**src/rtl/writeback_queue_pkg.sv**
```systemverilog
// Shared widths and the queued-entry layout for the writeback queue.
package writeback_queue_pkg;

  localparam int unsigned REG_IDX_W = 3;
  localparam int unsigned DATA_W    = 32;
  localparam int unsigned NUM_REGS  = 8;
  localparam int unsigned ENTRY_W   = REG_IDX_W + DATA_W;

  typedef struct packed {
    logic [REG_IDX_W-1:0] idx;
    logic [DATA_W-1:0]    val;
  } wb_entry_t;

endpackage

```
**src/rtl/writeback_queue_wb_fifo.sv**
```systemverilog
// Circular entry store with wrapping pointers, occupancy count and per-slot valid flags.
module writeback_queue_wb_fifo
  import writeback_queue_pkg::*;
#(
  parameter int unsigned DEPTH = 4
) (
  input  logic                             clk_i,
  input  logic                             rst_i,
  input  logic                             push_i,
  input  logic [ENTRY_W-1:0]               wdata_i,
  input  logic                             pop_i,
  output logic [ENTRY_W-1:0]               rdata_o,
  output logic [$clog2(DEPTH):0]           count_o,
  output logic [DEPTH-1:0]                 slot_valid_o,
  output logic [DEPTH*REG_IDX_W-1:0]       slot_idx_o
);

  localparam int unsigned PtrW = $clog2(DEPTH);
  localparam int unsigned CntW = PtrW + 1;

  logic [ENTRY_W-1:0] mem_q [DEPTH];
  logic [PtrW-1:0]    rd_ptr_q, rd_ptr_d;
  logic [PtrW-1:0]    wr_ptr_q, wr_ptr_d;
  logic [CntW-1:0]    count_q, count_d;

  always_comb begin
    rd_ptr_d = rd_ptr_q + PtrW'(pop_i);
    wr_ptr_d = wr_ptr_q + PtrW'(push_i);
    count_d  = count_q + CntW'(push_i) - CntW'(pop_i);
  end

  always_ff @(posedge clk_i) begin
    if (rst_i) begin
      rd_ptr_q <= '0;
      wr_ptr_q <= '0;
      count_q  <= '0;
    end else begin
      rd_ptr_q <= rd_ptr_d;
      wr_ptr_q <= wr_ptr_d;
      count_q  <= count_d;
    end
  end

  // Payload is never cleared; validity comes from the pointers and count alone.
  always_ff @(posedge clk_i) begin
    if (push_i) begin
      mem_q[wr_ptr_q] <= wdata_i;
    end
  end

  always_comb begin
    slot_valid_o = '0;
    slot_idx_o   = '0;
    for (int i = 0; i < DEPTH; i++) begin
      logic [PtrW-1:0] off;
      off = PtrW'(i) - rd_ptr_q;
      slot_valid_o[i] = CntW'(off) < count_q;
      slot_idx_o[i*REG_IDX_W +: REG_IDX_W] = mem_q[i][ENTRY_W-1 -: REG_IDX_W];
    end
  end

  assign rdata_o = mem_q[rd_ptr_q];
  assign count_o = count_q;

endmodule

```
**src/rtl/writeback_queue.sv**
```systemverilog
// Serialises ALU and load results into a single register-file write port, ALU first.
module writeback_queue
  import writeback_queue_pkg::*;
#(
  parameter int unsigned DEPTH = 4
) (
  input  logic                 clk,
  input  logic                 rst,
  input  logic                 clk_en,
  input  logic                 alu_valid,
  input  logic [REG_IDX_W-1:0] alu_reg,
  input  logic [DATA_W-1:0]    alu_val,
  output logic                 alu_ready,
  input  logic                 mem_valid,
  input  logic [REG_IDX_W-1:0] mem_reg,
  input  logic [DATA_W-1:0]    mem_val,
  output logic                 mem_ready,
  output logic                 write_en,
  output logic [REG_IDX_W-1:0] writeReg,
  output logic [DATA_W-1:0]    write_val,
  output logic [NUM_REGS-1:0]  pending_mask,
  output logic                 full,
  output logic                 empty
);

  localparam int unsigned CntW = $clog2(DEPTH) + 1;

  logic                       push;
  wb_entry_t                  push_entry;
  wb_entry_t                  head;
  logic [CntW-1:0]            count;
  logic [DEPTH-1:0]           slot_valid;
  logic [DEPTH*REG_IDX_W-1:0] slot_idx;

  // Reset forces the idle view immediately, even before the count register clears.
  assign full  = !rst && (count == CntW'(DEPTH));
  assign empty = rst || (count == '0);

  assign alu_ready = !full;
  assign mem_ready = !full && !alu_valid;
  assign push      = (alu_valid && alu_ready) || (mem_valid && mem_ready);

  always_comb begin
    push_entry = '0;
    if (alu_valid) begin
      push_entry.idx = alu_reg;
      push_entry.val = alu_val;
    end else begin
      push_entry.idx = mem_reg;
      push_entry.val = mem_val;
    end
  end

  assign write_en  = clk_en && !empty;
  assign writeReg  = head.idx;
  assign write_val = head.val;

  always_comb begin
    pending_mask = '0;
    for (int i = 0; i < DEPTH; i++) begin
      if (slot_valid[i] && !rst) begin
        pending_mask[slot_idx[i*REG_IDX_W +: REG_IDX_W]] = 1'b1;
      end
    end
  end

  writeback_queue_wb_fifo #(
    .DEPTH(DEPTH)
  ) u_fifo (
    .clk_i       (clk),
    .rst_i       (rst),
    .push_i      (push),
    .wdata_i     (push_entry),
    .pop_i       (write_en),
    .rdata_o     (head),
    .count_o     (count),
    .slot_valid_o(slot_valid),
    .slot_idx_o  (slot_idx)
  );

endmodule

```
**config.mk**
```make
export PLATFORM = ihp-sg13g2
export DESIGN_NAME = writeback_queue
export DESIGN_NICKNAME = d
export VERILOG_FILES = /design/src/rtl/writeback_queue_pkg.sv /design/src/rtl/writeback_queue_wb_fifo.sv /design/src/rtl/writeback_queue.sv
export SDC_FILE = /design/constraint.sdc
export NUM_CORES = 1
export LEC_CHECK = 0
export BUFFER_PORTS_ARGS = -buffer_cell sg13g2_buf_2
export CORE_MARGIN = 20
export CORE_UTILIZATION = 30
export DETAILED_ROUTE_END_ITERATION = 8
export PLACE_DENSITY = 0.55
export SYNTH_ARGS = -nofsm -noshare
export SYNTH_HDL_FRONTEND = slang
export SYNTH_SLANG_ARGS = --single-unit
export TNS_END_PERCENT = 20
```
**constraint.sdc**
```tcl
create_clock -name clk -period 1 [get_ports clk]
set_input_delay 0.2 -clock clk [delete_from_list [all_inputs] [get_ports clk]]
set_output_delay 0.2 -clock clk [all_outputs]
set_load 0.01 [all_outputs]
```
==> out/qor.yml <==
dp_hpwl_mm: 21.2
grt_max_degree: 17
irDropWorstVdd_v: 0.0130
synth_cells: 712
clock_skew_ns: 0.00508
track_usage_pct: 5.68
h-tree-depth: 5
synth_common_cells: "147 x dfrbpq_1, 146 x o21ai_1, 143 x nand2_1"
yosys_register_bits: 147
clkPwrFrac_pct: 32.6
nFillCells: 2742
fanout_violations: 1
grt-ovfl-total: 0
status: "complete, but fails checks"
seqPwrFrac_pct: 53.0
power_density_nw_per_um2: 1170
yosys_most_used_dff: "dfrbpq_1"
critical_path_buf_inv_count: 3
numPortBuffers: 122
setup.worst_path.start: "u_fifo.rd_ptr_q[1]"
r2r-start: "u_fifo.count_o[2]"
grt_pass1_wl_mm: 42.5
finalInstanceArea_um2: 18100
p_comb_share_pct: 14.5
num_vias: 5963
diodes: 0
violations: "max-fanout violations, negative setup slack"
yosysUniqueCellTypes: 29
drive_above_1_share_pct: 24.8
period_minus_slack_ns: 1.53
finalSetupViolCount: 191
place_area_um2: 16100
drt_iter0_markers: 247
fmax_ghz: 0.654
area_growth_pct: 31.8
preCtsSetupSlack_ns: -0.189
crit_path_end_kind: "output pin"
final_max_slew_viol_count: 0
slew_headroom_pct: 89.8
cts_tree: "done"
maxCapViolations: 0
yosys_warnings: 1
slowest_stage: "dfrbpq_2"
dr.pass1.iters: 4
min_period_over_period_pct: 153
post-route-drc-count: 0
setup_slack_ns: -0.530
critPathMostFrequentCell: "a21oi_1"
totalPowerFinal_mw: 21.2
finalHoldViolations: 0
cts.sinks: 147
cts_buffers: 49
postRouteAntennaNets: 0
die_w_um: 254
yosysMostFrequentCell: "dfrbpq_1"
worst_pin_slew_ns: 0.257
min_from: "rst"
p_sw_mw: 4.33
nets: 1176
slowest_delay_ns: 0.20
grt_pass1_vias: 6360
worstSetupPathType: "reg2out"
route.detailed.wl_per_inst_um: 24.6
cp.required_ns: 0.80
cts-root-buf: "buf_8"
synth_top_area_share_pct: 52.6
cp.arrival_ns: 1.33
hold_class: "in2reg"
synth_top_area_cell: "dfrbpq_1"
rows: 55
clock_latency_ns: 0.37
die_h_um: 254
intPower_mw: 16.8
gp_congestion: 0.521
hold-worst-slack_ns: 0.133
critPathLaunchType: "flop"
grt_antenna_before_repair: 0
synth_area_um2: 13700
start_util_pct: 30.9
core_region_area_um2: 44300
total_leakage_power_nw: 1760
drt-total-wl_mm: 27.4
synth_area_per_cell_um2: 19.2
taps: 0
crit_path_cell_trace: "buf_1, buf_8, a21oi_1, a21oi_1, a22oi_1, nand3_1, buf_2"
path_delay_family: "compound AO/OA/AOI/OAI gates"
ys_seq_area_share_pct: 52.6
rsz0062_at_grt: "yes"
clkTransAtPathRegs_ns: 0.03
avgViaCountPerCell: 5.36
io-pin-count: 123
cts.path.max_buffers: 3
ys_top_cells_by_area: "dfrbpq_1 53%, mux4_1 9.7%, o21ai_1 9.7%"
crit_fanout: 6
die_area_um2: 64400
swShare_pct: 20.5
-- cell families after synthesis --
kind of cell	after synthesis	share of synthesized area (%)
AND/OR/NAND/NOR	254	15.2
multiplexers	35	9.74
AO/OA/AOI/OAI	202	13.7
flip-flops	147	52.6
other	1	0.0530
XOR/XNOR	3	0.318
buffers and inverters	70	8.48
-- layout make-up --
class	instances	area, um2	share of cell area [%]
Sequential cell	147	7210	39.9
Multi-Input combinational cell	494	5340	29.6
Timing Repair Buffer	254	2820	15.6
Clock buffer	49	1500	8.33
Tie cell	147	1070	5.91
Clock inverter	13	70.8	0.392
Inverter	8	43.5	0.241
-- stage by stage --
stage                     instances  TNS (ns)  utilization [%]
after detailed placement       1042    -23.27             36.4
after global placement         1042    -19.86             36.4
after floorplan                 858     -1.77                -
after global routing           1112    -48.44             40.7
final                          1112    -31.63             40.7
after CTS                      1105    -33.22             40.2
-- final timing paths --
path / slack (ns) / cells after the start / end
setup / recovery: -0.53 / 7 / pending_mask[0]
hold / removal: 0.13 / 5 / u_fifo.count_o[2]
setup reg to reg: -0.17 / 7 / u_fifo.mem_q[0][15]
hold reg to reg: 0.28 / 2 / u_fifo.mem_q[0][2]
-- per-layer routing --
metal | routed length, um | up-vias | global-route usage [%]
Metal3 | 12600 | 36 | 9.82
Metal5 | 0 | - | 0
Metal2 | 14700 | 2627 | 13.2
Metal1 | - | 3300 | -
Metal4 | 99 | 0 | 0
-- power groups by stage --
stage | registers (mW) | clock network [mW] | logic, mW
CTS | 11.2 | 7.00 | 3.04
floorplan | 11.0 | 0 | 2.23
global route | 11.4 | 7.29 | 3.45
global placement | 11.3 | 0 | 2.93
finish | 11.2 | 6.89 | 3.06
detailed placement | 11.3 | 0 | 2.99
-- sequential cells by signal, indices dropped and copies added, names as in the netlist --
signal,cells
u_fifo.count_o,3
u_fifo.mem_q,140
u_fifo.rd_ptr_q,2
u_fifo.wr_ptr_q,2
-- worst min-delay path: cells and delay by family --
kind / cells / cell delay [ns]
simple gates: 2 / 0.07
buf+inv: 2 / 0.14
compound gates: 1 / 0.04
-- cells in the final DEF, fill, tap and decap left out, types with 5 or more instances in the layout --
master,instances
a21oi_1,42
nand2_1,143
dfrbpq_1,142
buf_8,56
dfrbpq_2,5
tiehi,147
buf_4,27
inv_1,21
mux4_1,35
o21ai_1,146
buf_2,160
nand3_1,27
nor2_1,13
buf_1,41
buf_16,19
nor2b_1,41
nand3b_1,6
a22oi_1,8
nand4_1,10
-- timing repair --
action	CTS	global route
endpoints found under the hold margin	0	0
pin swaps	11	16
endpoints found under the setup margin	192	193
hold buffers	0	0
resized for setup	22	30
setup buffers	1	7
Note: power is estimated with default switching activity, not from simulation.
